`config.mk`:
```
export PLATFORM = ihp-sg13g2
export DESIGN_NAME = instruction_line_fill_flat
export DESIGN_NICKNAME = d
export VERILOG_FILES = /design/src/rtl/instruction_line_fill_if.sv /design/src/rtl/instruction_line_fill.sv /design/src/flat_wrapper.sv
export SDC_FILE = /design/constraint.sdc
export NUM_CORES = 1
export LEC_CHECK = 0
export BUFFER_PORTS_ARGS = -buffer_cell sg13g2_buf_2
export CAP_MARGIN = 20
export CORE_MARGIN = 20
export CORE_UTILIZATION = 45
export DETAILED_ROUTE_END_ITERATION = 8
export GPL_TIMING_DRIVEN = 1
export HOLD_SLACK_MARGIN = 0.05
export PLACE_DENSITY = 0.81
export SLEW_MARGIN = 10
export SYNTH_ARGS = -nofsm -noshare
export SYNTH_HDL_FRONTEND = slang
export SYNTH_SLANG_ARGS = --single-unit
```
`constraint.sdc`:
```
create_clock -name clk -period 2.3 [get_ports clk]
set_clock_uncertainty 0.05 [all_clocks]
set_input_delay 0.345 -clock clk [delete_from_list [all_inputs] [get_ports clk]]
set_output_delay 0.345 -clock clk [all_outputs]
set_load 0.03 [all_outputs]
```
`src/rtl/instruction_line_fill_if.sv`:
```
// Refill engine bundle: cache miss request, word-wide memory read port and line fill output.
interface instruction_line_fill_if #(
   parameter int unsigned ADDR_W = 16
);
   logic              miss_req;
   logic [ADDR_W-1:0] miss_addr;
   logic              busy;
   logic              mem_rd;
   logic [ADDR_W-1:0] mem_addr;
   logic [15:0]       mem_rdata;
   logic              mem_ack;
   logic              fill_valid;
   logic [ADDR_W-1:0] fill_addr;
   logic [63:0]       dataLine;

   modport master (
      output miss_req, miss_addr, mem_rdata, mem_ack,
      input  busy, mem_rd, mem_addr, fill_valid, fill_addr, dataLine
   );

   modport slave (
      input  miss_req, miss_addr, mem_rdata, mem_ack,
      output busy, mem_rd, mem_addr, fill_valid, fill_addr, dataLine
   );
endinterface

```
`src/rtl/instruction_line_fill.sv`:
```
// Instruction cache line refill: fetches four 16-bit words and strobes the assembled 64-bit line.
// Define CRITICAL_WORD_FIRST_EN to start the fetch at the missing word and wrap modulo 4.
module instruction_line_fill #(
   parameter int unsigned ADDR_W = 16
) (
   input logic                    clk,
   input logic                    rst_n,
   instruction_line_fill_if.slave bus
);

   typedef enum logic [1:0] {StIdle, StFetch, StDone} state_e;

   state_e            state_q;
   logic [1:0]        cnt_q;
   logic [2:0]        nwords_q;
   logic [ADDR_W-1:0] fill_addr_q;
   logic [63:0]       line_q;
   logic              fill_valid_q;
   logic [1:0]        start_word;
   logic              unused_addr;

`ifdef CRITICAL_WORD_FIRST_EN
   assign start_word  = bus.miss_addr[2:1];
   assign unused_addr = bus.miss_addr[0];
`else
   assign start_word  = 2'd0;
   assign unused_addr = ^bus.miss_addr[2:0];
`endif

   always_ff @(posedge clk or negedge rst_n) begin
      if (!rst_n) begin
         state_q      <= StIdle;
         cnt_q        <= 2'd0;
         nwords_q     <= 3'd0;
         fill_addr_q  <= '0;
         line_q       <= 64'h0;
         fill_valid_q <= 1'b0;
      end else begin
         fill_valid_q <= 1'b0;
         unique case (state_q)
            StIdle: begin
               if (bus.miss_req) begin
                  fill_addr_q <= {bus.miss_addr[ADDR_W-1:3], 3'b000};
                  cnt_q       <= start_word;
                  nwords_q    <= 3'd0;
                  state_q     <= StFetch;
               end
            end
            StFetch: begin
               if (bus.mem_ack) begin
                  // Slot is chosen by word index, so the layout is by address in either order.
                  line_q[{~cnt_q, 4'b0000} +: 16] <= bus.mem_rdata;
                  cnt_q    <= cnt_q + 2'd1;
                  nwords_q <= nwords_q + 3'd1;
                  if (nwords_q == 3'd3) begin
                     state_q      <= StDone;
                     fill_valid_q <= 1'b1;
                  end
               end
            end
            StDone: begin
               state_q <= StIdle;
            end
            default: begin
               state_q <= StIdle;
            end
         endcase
      end
   end

   assign bus.busy       = (state_q != StIdle);
   assign bus.mem_rd     = (state_q == StFetch);
   assign bus.mem_addr   = {fill_addr_q[ADDR_W-1:3], cnt_q, 1'b0};
   assign bus.fill_valid = fill_valid_q;
   assign bus.fill_addr  = fill_addr_q;
   assign bus.dataLine   = line_q;

endmodule

```
`src/flat_wrapper.sv`:
```
// flat-port wrapper written by rule: the top's interface ports become plain ports
module instruction_line_fill_flat 
#(
   parameter int unsigned ADDR_W = 16
)
  (clk, rst_n, bus_miss_req, bus_miss_addr, bus_mem_rdata, bus_mem_ack, bus_busy, bus_mem_rd, bus_mem_addr, bus_fill_valid, bus_fill_addr, bus_dataLine);
  instruction_line_fill_if #(.ADDR_W(ADDR_W)) bus_i ();
  input logic clk;
  input logic rst_n;
  input wire logic [$bits(bus_i.miss_req)-1:0] bus_miss_req;
  input wire logic [$bits(bus_i.miss_addr)-1:0] bus_miss_addr;
  input wire logic [$bits(bus_i.mem_rdata)-1:0] bus_mem_rdata;
  input wire logic [$bits(bus_i.mem_ack)-1:0] bus_mem_ack;
  output wire logic [$bits(bus_i.busy)-1:0] bus_busy;
  output wire logic [$bits(bus_i.mem_rd)-1:0] bus_mem_rd;
  output wire logic [$bits(bus_i.mem_addr)-1:0] bus_mem_addr;
  output wire logic [$bits(bus_i.fill_valid)-1:0] bus_fill_valid;
  output wire logic [$bits(bus_i.fill_addr)-1:0] bus_fill_addr;
  output wire logic [$bits(bus_i.dataLine)-1:0] bus_dataLine;
  assign bus_i.miss_req = bus_miss_req;
  assign bus_i.miss_addr = bus_miss_addr;
  assign bus_i.mem_rdata = bus_mem_rdata;
  assign bus_i.mem_ack = bus_mem_ack;
  assign bus_busy = bus_i.busy;
  assign bus_mem_rd = bus_i.mem_rd;
  assign bus_mem_addr = bus_i.mem_addr;
  assign bus_fill_valid = bus_i.fill_valid;
  assign bus_fill_addr = bus_i.fill_addr;
  assign bus_dataLine = bus_i.dataLine;
  instruction_line_fill #(.ADDR_W(ADDR_W)) u_core (.clk(clk), .rst_n(rst_n), .bus(bus_i));
endmodule
```
# Word-level counts from Yosys, hierarchy flattened
# Cells that the tools add are included.
# W data, S select, Z words.
dict set report op_classes {
  n_eq_ne 5
  shift 2
  add_sub_neg 3
  muxes 14
  n_bitwise 1
  n_reduce_logical 7
}
# cell n
set op_table {}
lappend op_table {{$bwmux W64} 1}
lappend op_table {{$shift A16 B8 Y64 const A} 1}
lappend op_table {{$shiftx A16 B8 Y64} 1}
lappend op_table {{$mux W2} 5}
lappend op_table {{$neg A6 Y8} 1}
lappend op_table {{$pmux W2 S2} 2}
lappend op_table {{$mux W3} 2}
lappend op_table {{$pmux W3 S2} 1}
lappend op_table {{$reduce_and A3 Y1} 2}
lappend op_table {{$ne A2 B2 Y1 const B} 2}
lappend op_table {{$reduce_and A2 Y1} 2}
lappend op_table {{$reduce_bool A2 Y1} 2}
lappend op_table {{$add A3 B1 Y3 const B} 1}
lappend op_table {{$eq A3 B2 Y1 const B} 1}
lappend op_table {{$mux W1} 3}
lappend op_table {{$add A2 B1 Y2 const B} 1}
lappend op_table {{$eq A2 B1 Y1 const B} 1}
lappend op_table {{$logic_not A2 Y1} 1}
lappend op_table {{$ne A2 B1 Y1 const B} 1}
lappend op_table {{$not A2 Y2} 1}
dict set report totals {
  ff_bits 85
  output_inout_bits 99
}

# Depth between registers and ports, before layout
# Gate-level depths: netlist of run 1.
dict set report depth {
  depth_word 4
  mapped_depth 6
  depth_no_buf 4
}

# Least setup slack after synthesis of run 1
# OpenSTA, ideal clock, no wires.
dict set report synth_timing {
  path_kind {input-to-reg}
  startpoint {in bus_mem_ack}
  endpoint {reg u_core.line_q[38], in the netlist u_core.bus.dataLine[38]}
  path_slack_ns 1.069
  cell_stages 5
  path_buffers 2
  t_arrival_ns 1.058
  cell_sequence {nand3b_1 buf_4 nor3_2 buf_8 mux2_1}
}
dict set report synth_between {
  elab_chain_cells 1
}
# element line
set synth_rtl {}
lappend synth_rtl {{start, declared} flat_wrapper.sv:13} ;# input wire logic [$bits(bus_i.mem_ack)-1:0] bus_mem_ack;
lappend synth_rtl {{$reduce_and A2 Y1 (no source line)} -}
lappend synth_rtl {{end signal, assigned by index} instruction_line_fill.sv:52} ;# line_q[{~cnt_q, 4'b0000} +: 16] <= bus.mem_rdata;
lappend synth_rtl {{end, declared} instruction_line_fill.sv:17} ;# logic [63:0] line_q;
# Every way passes these cells.
# A chain may end at the register's enable or synchronous reset.

# Final worst setup path of run 1
dict set report layout_timing {
  startpoint {reg u_core.state_q[1]}
  endpoint {reg u_core.line_q[58], in the netlist u_core.bus.dataLine[58]}
}
dict set report layout_between {
  elab_chain_cells 2
}
# element line
set layout_rtl {}
lappend layout_rtl {{start, declared} instruction_line_fill.sv:13} ;# state_e state_q;
lappend layout_rtl {{start signal, assigned} instruction_line_fill.sv:32} ;# state_q <= StIdle;
lappend layout_rtl {{start signal, assigned} instruction_line_fill.sv:46} ;# state_q <= StFetch;
lappend layout_rtl {{start signal, assigned} instruction_line_fill.sv:56} ;# state_q <= StDone;
lappend layout_rtl {{$eq A2 B1 Y1} instruction_line_fill.sv:40} ;# unique case (state_q)
lappend layout_rtl {{$reduce_and A2 Y1 (no source line)} -}
# Every way passes these cells.

==> flow_summary.rst, run 1 <==
.. list-table::
   :header-rows: 1

   * - Metric
     - Value
   * - Required time worst endpoint
     - 2.46 ns
   * - Hold Startpoint
     - bus_miss_addr[9]
   * - Logic depth of the worst register-to-register path
     - 5
   * - Total congestion overflow
     - 0
   * - End point of the most critical hold path
     - u_core.bus.fill_addr[9]
   * - Register-to-register setup slack
     - 0.78 ns
   * - # port buffers
     - approximately 130
   * - Violation count after the first detailed-routing iteration
     - 93
   * - Clock edge transition at the registers on the reported setup and hold paths
     - 0.03 ns
   * - Area of the core
     - 13200 µm²
   * - Startpoint type of the worst setup path
     - flip-flop
   * - Most frequent cell after synthesis
     - dfrbpq_1
   * - Worst min-delay path class
     - input port to flip-flop
   * - Fin. Hold Viols
     - 0
   * - Detailed placer's ending HPWL
     - 10000 µm
   * - Post-detailed-route count of antenna-violating nets
     - 0
   * - Weighted congestion reported at the end of routability-driven placement
     - between 0.5 and 0.6
   * - Max frequency
     - 656 MHz
   * - Crit path kind
     - flip-flop to flip-flop
   * - Final setup vio count
     - 0
   * - Count of cells resized by post-cts repair
     - 0
   * - Average routed wire per standard cell
     - about 33 µm
   * - Die outline area
     - 24700 µm²
   * - Avg Synthesized Cell Area
     - 27.8 µm²
   * - Vias in the first global route
     - 2362
   * - Data arrival time at the worst-slack endpoint
     - between 1.5 and 2 ns
   * - Postcts setup bufs
     - 0
   * - RSZ-0062 raised after global routing
     - false
   * - Buffer cell driving the clock tree root
     - buf_4
   * - Synth Cell Area
     - 6170 µm²
   * - Library cells used by synthesis
     - 25
   * - Number of hold buffers added after CTS
     - 0
   * - Tap cells
     - 0
   * - Post-layout minimum cycle time
     - 1.52 ns
   * - Number of standard cells after synthesis
     - 222
   * - CP cell instances
     - nand2b_1 > inv_2 > nand4_1 > buf_1 > mux2_1
   * - Remaining routing DRC violations
     - 0
   * - Number of nets in the layout
     - between 400 and 500
   * - Via/cell ratio
     - 5.58
   * - Number of detailed-route iterations in the first pass
     - 4
   * - Total GRT Usage
     - 0.0700
   * - Number of H-tree levels
     - 4
   * - Wire length of the first global-routing pass
     - around 18000 µm
   * - Crit-path slowest cell
     - nand4_1
   * - CTS Buf Count
     - 17
   * - CP peak stage delay
     - 0.42 ns
   * - Number of max-slew violations in the final report
     - 0
   * - Result of the run
     - finished, violations left
   * - Pin count of the biggest net entering global routing
     - 17
   * - Reg-to-reg endpoint
     - u_core.bus.dataLine[58]
   * - Die outline height
     - 157 µm
   * - Ranking of synthesized cells by instance count
     - dfrbpq_1, mux2_1, buf_1
   * - Portion of the post-synthesis area used by sequential elements
     - 0.675
   * - Area share of the leading cell type in the synthesized netlist
     - 0.675
   * - Yosys top cell by area
     - dfrbpq_1
   * - Max-Cap Viols
     - 0
   * - Overall via count from detail_route
     - between 2000 and 2500
   * - Clock tree from TritonCTS
     - built
   * - R2R Path Start
     - u_core.state_q[1]
   * - Setup_tns
     - 0 ns
   * - Worst-Skew Late Latency
     - between 0.3 and 0.4 ns
   * - Initial antenna violation count
     - 0
   * - Post-synthesis register bit count
     - 85
   * - Highest net fanout along the worst path
     - 8
   * - Chip width
     - 157 µm
   * - Actual slew at the worst max-slew pin
     - 0.459 ns
   * - Row Count
     - 30
   * - Sinks on the clock net
     - 85
   * - Post-layout util
     - 0.585
   * - Worst rel slew slack
     - 0.817
   * - Ratio of cells with drive above 1 in the final layout
     - 0.425
   * - Violations in the final reports
     - fanout limit
   * - Diode insertion count for antenna repair
     - 0
   * - Area growth syn-to-layout
     - 25.4%
   * - Static Leakage
     - 404 nW
   * - Effective utilization at floorplan
     - 0.466
   * - Number of primary I/O pins
     - 135
   * - Sum of routed wire length over all layers
     - about 13000 µm
   * - CP Capture Type
     - flip-flop
   * - Pins over their fanout limit
     - 1
   * - Top post-synthesis cells by area
     - dfrbpq_1, mux2_1, mux2_2
   * - Peak supply drop
     - 14000 µV
   * - Warning count from the yosys run
     - 1
   * - Worst hold path stage count
     - 2
   * - Clock tree buffer depth
     - 2
   * - Pwr/cell area
     - 832 nW/µm²
   * - Final period utilization
     - 0.663
   * - Main flop type after synthesis
     - dfrbpq_1
-- metrics by stage --
| stage | instances | hold slack, ns | power, mW | instance area [µm²] | worst slack, ns |
|---|---|---|---|---|---|
| floorplan | 225 | 0.224 | 4.73 | 6190 | 1.07 |
| global placement | 351 | 0.242 | 5.51 | 7280 | 0.537 |
| detailed placement | 351 | 0.255 | 5.57 | 7280 | 0.500 |
| CTS | 379 | 0.136 | 6.50 | 7740 | 0.722 |
| global route | 379 | 0.119 | 6.71 | 7740 | 0.606 |
| finish | 379 | 0.152 | 6.44 | 7740 | 0.776 |
-- critical path, delay by kind of cell (launching register included) --
family,cells,cell delay (ns)
multiplexers,1,0.19
AND/OR/NAND/NOR,2,0.59
buffers and inverters,2,0.39
flip-flops,1,0.18
-- kinds of logic after synthesis --
group,share of synthesized area
AO/OA/AOI/OAI,0.0168
other,0.00118
buffers and inverters,0.0432
multiplexers,0.230
AND/OR/NAND/NOR,0.0338
flip-flops,0.675
-- routing by layer --
metal,routed length [µm],track usage
Metal2,6820,0.174
Metal3,5750,0.113
Metal4,50,0
Metal5,0,0
-- area by class of cell --
type / instances / area, µm²
sequential: 85 / 4160
fill: 652 / 5490
multi-input combinational: 106 / 1730
tie: 4 / 29.0
timing repair buffer: 150 / 1330
clock buffer: 17 / 392
inverter: 6 / 34.5
clock inverter: 11 / 59.9
-- sequential cells by signal, summed over array words and instances (netlist names) --
signal                 count
u_core.cnt_q               2
u_core.bus.dataLine       64
u_core.nwords_q            3
u_core.bus.fill_valid      1
u_core.state_q             2
u_core.bus.fill_addr      13
-- worst max path at each step --
| stage | startpoint | to | slack [ns] | depth (start not counted) |
|---|---|---|---|---|
| 2_1_floorplan | bus_mem_ack | u_core.bus.dataLine[38] | 1.07 | 5 |
| 3_3_place_gp | bus_mem_ack | u_core.bus.dataLine[39] | 0.54 | 5 |
| 3_5_place_dp | bus_mem_ack | u_core.bus.dataLine[42] | 0.50 | 5 |
| 4_1_cts | u_core.state_q[1] | u_core.bus.dataLine[58] | 0.72 | 5 |
| 5_1_grt | u_core.state_q[0] | u_core.bus.dataLine[61] | 0.61 | 5 |
| 6_report | u_core.state_q[1] | u_core.bus.dataLine[58] | 0.78 | 5 |
-- cell usage in the layout, fill, tap and decap left out, types with 2 or more instances in the layout --
master    instances
nand3b_1          3
dfrbpq_1         85
mux2_2           12
a21oi_1           2
nand2b_1          3
inv_1            16
buf_4             2
buf_2           127
nand2_1           2
buf_8            16
buf_1            22
nor2_1            3
nor3_1            3
mux2_1           65
tielo             4
a21o_1            4
nor3_2            2
-- power breakdown --
group / switching (mW) / internal, mW
clock: 0.380 / 0.539
combinational: 1.29 / 0.956
sequential: 0.276 / 3.00
No activity file was read; power rests on OpenSTA's default activity.
==> inputs of run 2 (changes only) <==
PLACE_DENSITY = 0.84   (was 0.81)
clock period = 1.3 ns   (was 2.3 ns; I/O delays follow)
==> run 2 against run 1 <==
The flow still finishes with violations (fanout limit); clock power is 77% higher; core utilization is 4.5 points higher; combinational power is 82% higher; sequential cell count stayed put; power is 79% higher; register-to-register slack worse by 0.65 ns; clock-buffer cell count stayed put.
==> flow_summary.rst, run 2 (synthesized netlist as in run 1, its figures left out) <==
.. list-table::
   :header-rows: 1

   * - Metric
     - Value
   * - Final instance area
     - 8330 µm²
   * - CTS Buf Count
     - 17
   * - Startpoint type of the worst setup path
     - flip-flop
   * - Die outline height
     - 157 µm
   * - Number of H-tree levels
     - 4
   * - Total congestion overflow
     - 0
   * - Pins over their fanout limit
     - 1
   * - Postcts setup bufs
     - 0
   * - Peak supply drop
     - 14000 µV
   * - Reg-to-reg endpoint
     - u_core.bus.dataLine[62]
   * - Buffer cell driving the clock tree root
     - buf_4
   * - Number of max-slew violations in the final report
     - 0
   * - Post-layout minimum cycle time
     - approximately 1.2 ns
   * - Sum of routed wire length over all layers
     - ~13000 µm
   * - Area growth syn-to-layout
     - 35.0%
   * - Row Count
     - 30
   * - Combinational Power Share
     - 0.354
   * - Final period utilization
     - 0.903
   * - Number of detailed-route iterations in the first pass
     - 4
   * - Die outline area
     - 24700 µm²
   * - Average routed wire per standard cell
     - 32.5 µm
   * - Worst-Skew Late Latency
     - 0.34 ns
   * - Register-to-register setup slack
     - 0.13 ns
   * - CP peak stage delay
     - 0.20 ns
   * - Fin. Hold Viols
     - 0
   * - Metal4 routed WL
     - 98 µm
   * - Max frequency
     - 851 MHz
   * - Footprint of the multi-input gates
     - around 1700 µm²
   * - CP cell instances
     - nand2b_1 > inv_2 > nand4_1 > buf_2 > buf_4 > mux2_1
   * - Number of primary I/O pins
     - approximately 140
   * - Clock tree buffer depth
     - 2
   * - Clock tree from TritonCTS
     - built
   * - RSZ-0062 raised after global routing
     - false
   * - Wire length of the first global-routing pass
     - 19600 µm
   * - Logic depth of the worst register-to-register path
     - 6
   * - Max-Cap Viols
     - 0
   * - WL Metal2
     - 7260 µm
   * - Pwr/cell area
     - 1390 nW/µm²
   * - Ratio of cells with drive above 1 in the final layout
     - 0.421
   * - Tap cells
     - 0
   * - Worst min-delay path class
     - input port to async pin
   * - Highest net fanout along the worst path
     - 7
   * - Diode insertion count for antenna repair
     - 0
   * - Remaining routing DRC violations
     - 0
   * - Metal3 wire length
     - 6090 µm
   * - Post-detailed-route count of antenna-violating nets
     - 0
   * - Sinks on the clock net
     - 85
   * - Post-route worst hold slack
     - roughly 0.066 ns
   * - Static Leakage
     - 383 nW
   * - Crit path setup slack, layout
     - between 0.1 and 0.15 ns
   * - CP Capture Type
     - flip-flop
   * - Register area
     - 4160 µm²
   * - # port buffers
     - 127
   * - Commonest non-fill, non-tap cell in the layout
     - buf_2
   * - R2R Path Start
     - u_core.state_q[0]
   * - Internal power
     - 8.05 mW
   * - Detailed placer's ending HPWL
     - 10100 µm
   * - Area of the core
     - 13200 µm²
   * - Result of the run
     - finished, violations left
   * - Fill cell total of the finished layout
     - 603
   * - Setup_tns
     - 0 ns
   * - Number of nets in the layout
     - 440
   * - NetSw
     - 3.50 mW
   * - Data arrival time at the worst-slack endpoint
     - 1.34 ns
   * - Vias in the first global route
     - 2453
   * - Worst rel slew slack
     - 0.884
   * - Critical Path Stages
     - 6
   * - Pre-CTS WS
     - 0.0923 ns
   * - Violations in the final reports
     - fanout limit
   * - Via/cell ratio
     - about 5.5
   * - Most used cells in the layout excluding fill and tap cells
     - buf_2, dfrbpq_1, mux2_1
   * - Initial antenna violation count
     - 0
   * - Final setup vio count
     - 0
   * - Clock edge transition at the registers on the reported setup and hold paths
     - 0.04 ns
   * - Flip-flop count of the largest register after layout
     - 64
   * - Violation count after the first detailed-routing iteration
     - 67
   * - Overall via count from detail_route
     - roughly 2300
   * - Weighted congestion reported at the end of routability-driven placement
     - 0.555
   * - Crit path kind
     - flip-flop to flip-flop
   * - Sequential power share
     - 0.505
   * - Share of power burned in the clock network
     - 0.141
   * - Placed Area
     - between 7000 and 8000 µm²
   * - Chip width
     - 157 µm
   * - Buffers plus inverters on the worst setup path
     - 3
   * - Pin count of the biggest net entering global routing
     - 17
   * - Crit-path slowest cell
     - dfrbpq_1
   * - Switching power as a share of total power
     - 0.303
   * - Total GRT Usage
     - 0.0745
   * - Required time worst endpoint
     - approximately 1.5 ns
   * - Actual slew at the worst max-slew pin
     - between 0.2 and 0.3 ns
   * - Effective utilization at floorplan
     - 0.466
   * - Crit-path leading delay family
     - buffers and inverters
==> run 2: cell types whose count changed in the layout (fill, tap and decap cells not counted) <==
cell / previous run / this run
buf_2: 127 / 134
buf_1: 22 / 14
dlygate4sd3_1: 0 / 29
buf_4: 2 / 5
buf_8: 16 / 19
==> run 2: worst reg2reg max path, delay by kind of cell (launching register included) <==
kind          cells  stage delay, ns
buf+inv           3            0.36
simple gates      2            0.29
mux               1            0.15
flops             1            0.20
==> run 2: worst max-delay path by stage <==
stage	from	to	slack, ns
floorplan	u_core.cnt_q[0]	u_core.bus.dataLine[38]	0.16
global placement	bus_mem_ack	u_core.bus.dataLine[1]	0.10
detailed placement	bus_mem_ack	u_core.bus.dataLine[45]	0.09
CTS	u_core.state_q[1]	u_core.bus.dataLine[62]	0.10
global route	u_core.state_q[1]	u_core.bus.dataLine[62]	0.04
finish	u_core.state_q[0]	u_core.bus.dataLine[62]	0.13
==> run 2: what timing repair did <==
action                     4_1_cts  5_1_grt
hold endpoints to repair        76        0
setup endpoints to repair        0        0
hold buffers                    29        0
resized for setup                0        0
==> run 2: metal layers <==
layer,global-route usage,part of all wire
Metal5,0,0
Metal4,0,0.0073
Metal3,0.116,0.45
Metal2,0.191,0.54
==> run 2: per-stage QoR <==
step            util  cells  total power [mW]
2_1_floorplan      -    225              8.37
6_report       0.630    413              11.6
5_1_grt        0.630    413              12.0
4_1_cts        0.630    413              11.6
3_3_place_gp   0.560    356              9.81
3_5_place_dp   0.560    356              9.93
==> run 2: power by group through the flow <==
| stage | clock [mW] | combinational (mW) | sequential, mW |
|---|---|---|---|
| floorplan | 0 | 1.53 | 6.84 |
| global placement | 0 | 4.00 | 5.81 |
| detailed placement | 0 | 4.07 | 5.86 |
| CTS | 1.66 | 4.14 | 5.84 |
| global route | 1.76 | 4.32 | 5.94 |
| finish | 1.63 | 4.10 | 5.83 |
==> run 2: layout make-up <==
| class | count | share of cell area |
|---|---|---|
| Multi-Input combinational cell | 106 | 0.208 |
| Timing Repair Buffer | 184 | 0.230 |
| Sequential cell | 85 | 0.500 |
| Inverter | 6 | 0.00414 |
| Clock buffer | 17 | 0.0470 |
| Clock inverter | 11 | 0.00719 |
| Tie cell | 4 | 0.00349 |
==> inputs of run 3 (changes only) <==
CORE_ASPECT_RATIO = 1.2   (was unset)
==> run 3 against run 2 <==
The run still ends with fanout limit unresolved; cell area down 0.22%; clock-buffer cell count unchanged; register-to-register slack better by 0.02 ns; combinational power about the same; non-clock buffer count up 1; setup slack better by 0.020 ns; routed wire length down 2.9%; sequential cell count unchanged; fmax up 1.8%; global-route usage down 0.080 points; die area up 0.16%; largest cell class unchanged.
==> flow_summary.rst, run 3 (synthesized netlist as in run 1, its figures left out) <==
.. list-table::
   :header-rows: 1

   * - Metric
     - Value
   * - Result of the run
     - finished, violations left
   * - Violations in the final reports
     - fanout limit
   * - Postcts setup bufs
     - 0
   * - Total GRT Usage
     - 0.0737
   * - Clock edge transition at the registers on the reported setup and hold paths
     - 0.03 ns
   * - Via/cell ratio
     - about 5.5
   * - Highest net fanout along the worst path
     - 8
   * - Worst-Skew Late Latency
     - 0.33 ns
   * - Row Count
     - 33
   * - Wire length of the first global-routing pass
     - about 20000 µm
   * - Fill cell total of the finished layout
     - 614
   * - Post-detailed-route count of antenna-violating nets
     - 0
   * - # placed instances
     - 357
   * - Remaining routing DRC violations
     - 0
   * - Overall via count from detail_route
     - 2266
   * - Detailed placer's ending HPWL
     - 9870 µm
   * - Footprint of the multi-input gates
     - between 1500 and 2000 µm²
   * - Fin. Hold Viols
     - 0
   * - Pwr/cell area
     - between 1000 and 1500 nW/µm²
   * - Number of max-slew violations in the final report
     - 0
   * - Final period utilization
     - 0.888
   * - Final setup vio count
     - 0
   * - Effective utilization at floorplan
     - 0.464
   * - Pins over their fanout limit
     - 1
   * - Tap cells
     - 0
   * - Die outline height
     - 168 µm
   * - Vias in the first global route
     - ~2500
   * - CTS Buf Count
     - 17
   * - Setup_tns
     - 0 ns
   * - Weighted congestion reported at the end of routability-driven placement
     - 0.578
   * - Worst min-delay path class
     - input port to async pin
   * - Initial antenna violation count
     - 0
   * - Pin count of the biggest net entering global routing
     - 17
   * - Static Leakage
     - 384 nW
   * - Area of the core
     - 13300 µm²
   * - Total congestion overflow
     - 0
   * - Diode insertion count for antenna repair
     - 0
   * - Required time worst endpoint
     - 1.47 ns
   * - Number of primary I/O pins
     - 135
   * - Actual slew at the worst max-slew pin
     - 0.267 ns
   * - Post-layout minimum cycle time
     - 1.15 ns
   * - Worst rel slew slack
     - 0.893
   * - Chip width
     - 147 µm
   * - Non-filler cells, final
     - 414
   * - Buffer cell driving the clock tree root
     - buf_4
   * - # port buffers
     - roughly 130
   * - Average routed wire per standard cell
     - 31.5 µm
   * - Peak supply drop
     - 11000 µV
   * - Die outline area
     - 24700 µm²
   * - Post-route worst hold slack
     - 0.104 ns
   * - Metal3 wire length
     - around 5600 µm
   * - Crit path kind
     - flip-flop to flip-flop
   * - Data arrival time at the worst-slack endpoint
     - 1.32 ns
   * - Metal4 routed WL
     - 106 µm
   * - Clock tree from TritonCTS
     - built
   * - Max frequency
     - 867 MHz
   * - Clock tree buffer depth
     - 2
   * - Violation count after the first detailed-routing iteration
     - 78
   * - Most used cells in the layout excluding fill and tap cells
     - buf_2, dfrbpq_1, mux2_1
   * - Startpoint type of the worst setup path
     - flip-flop
   * - Flip-flop count of the largest register after layout
     - 64
   * - Commonest non-fill, non-tap cell in the layout
     - buf_2
   * - Sum of routed wire length over all layers
     - 13100 µm
   * - CP Capture Type
     - flip-flop
   * - Register area
     - 4160 µm²
   * - Sinks on the clock net
     - 85
   * - Ratio of cells with drive above 1 in the final layout
     - 0.413
   * - Number of H-tree levels
     - 4
   * - Final instance area
     - 8310 µm²
   * - RSZ-0062 raised after global routing
     - false
   * - Placed Area
     - between 7000 and 8000 µm²
   * - Number of nets in the layout
     - 441
   * - Number of detailed-route iterations in the first pass
     - 4
   * - Area growth syn-to-layout
     - 34.7%
   * - Max-Cap Viols
     - 0
   * - Total power after layout
     - between 10 and 15 mW
   * - WL Metal2
     - 7350 µm
## run 3: layer usage
| layer | global-route usage | share of wire | up-vias |
|---|---|---|---|
| Metal5 | 0 | 0 | - |
| Metal4 | 0 | 0.0081 | 0 |
| Metal3 | 0.111 | 0.43 | 28 |
| Metal2 | 0.194 | 0.56 | 1037 |
| Metal1 | - | - | 1201 |
## run 3: area by class of cell
type / count / share of cell area
tie cells: 4 / 0.00349
multi-input cells: 106 / 0.208
repair buffers: 185 / 0.229
inverters: 6 / 0.00415
flip-flops and latches: 85 / 0.501
clock inverters: 11 / 0.00720
clock buffers: 17 / 0.0472
## run 3: stage by stage
stage          utilization  setup WS (ns)
2_1_floorplan            -          0.164
3_3_place_gp         0.556          0.111
3_5_place_dp         0.556         0.0905
4_1_cts              0.625          0.129
5_1_grt              0.625         0.0448
6_report             0.625          0.146
## run 3: power by group
group | switching, mW | internal (mW)
registers | 0.486 | 5.31
clock network | 0.664 | 0.953
logic | 2.29 | 1.77
## run 3: path summary, 6_finish.rpt
kind | startpoint | end | slack [ns] | cells after the start
max | u_core.state_q[1] | u_core.bus.dataLine[10] | 0.15 | 5
min | rst_n | u_core.bus.dataLine[30] | 0.10 | 2
max reg2reg | u_core.state_q[1] | u_core.bus.dataLine[10] | 0.15 | 5
min reg2reg | u_core.bus.dataLine[28] | u_core.bus.dataLine[28] | 0.27 | 1
max in group asynchronous | rst_n | u_core.bus.dataLine[44] | 0.72 | 3
min in group clk | bus_miss_req | u_core.nwords_q[2] | 0.12 | 3
## run 3: critical path, cell delays in order, from the launching register on
cell	delay, ns
dfrbpq_1	0.19
nand3b_1	0.22
nor3_2	0.16
buf_8	0.12
buf_4	0.13
mux2_1	0.18
## run 3: timing repair
item,CTS,global route
hold buffers,29,0
endpoints found under the hold margin,76,0
gates resized for setup,0,0
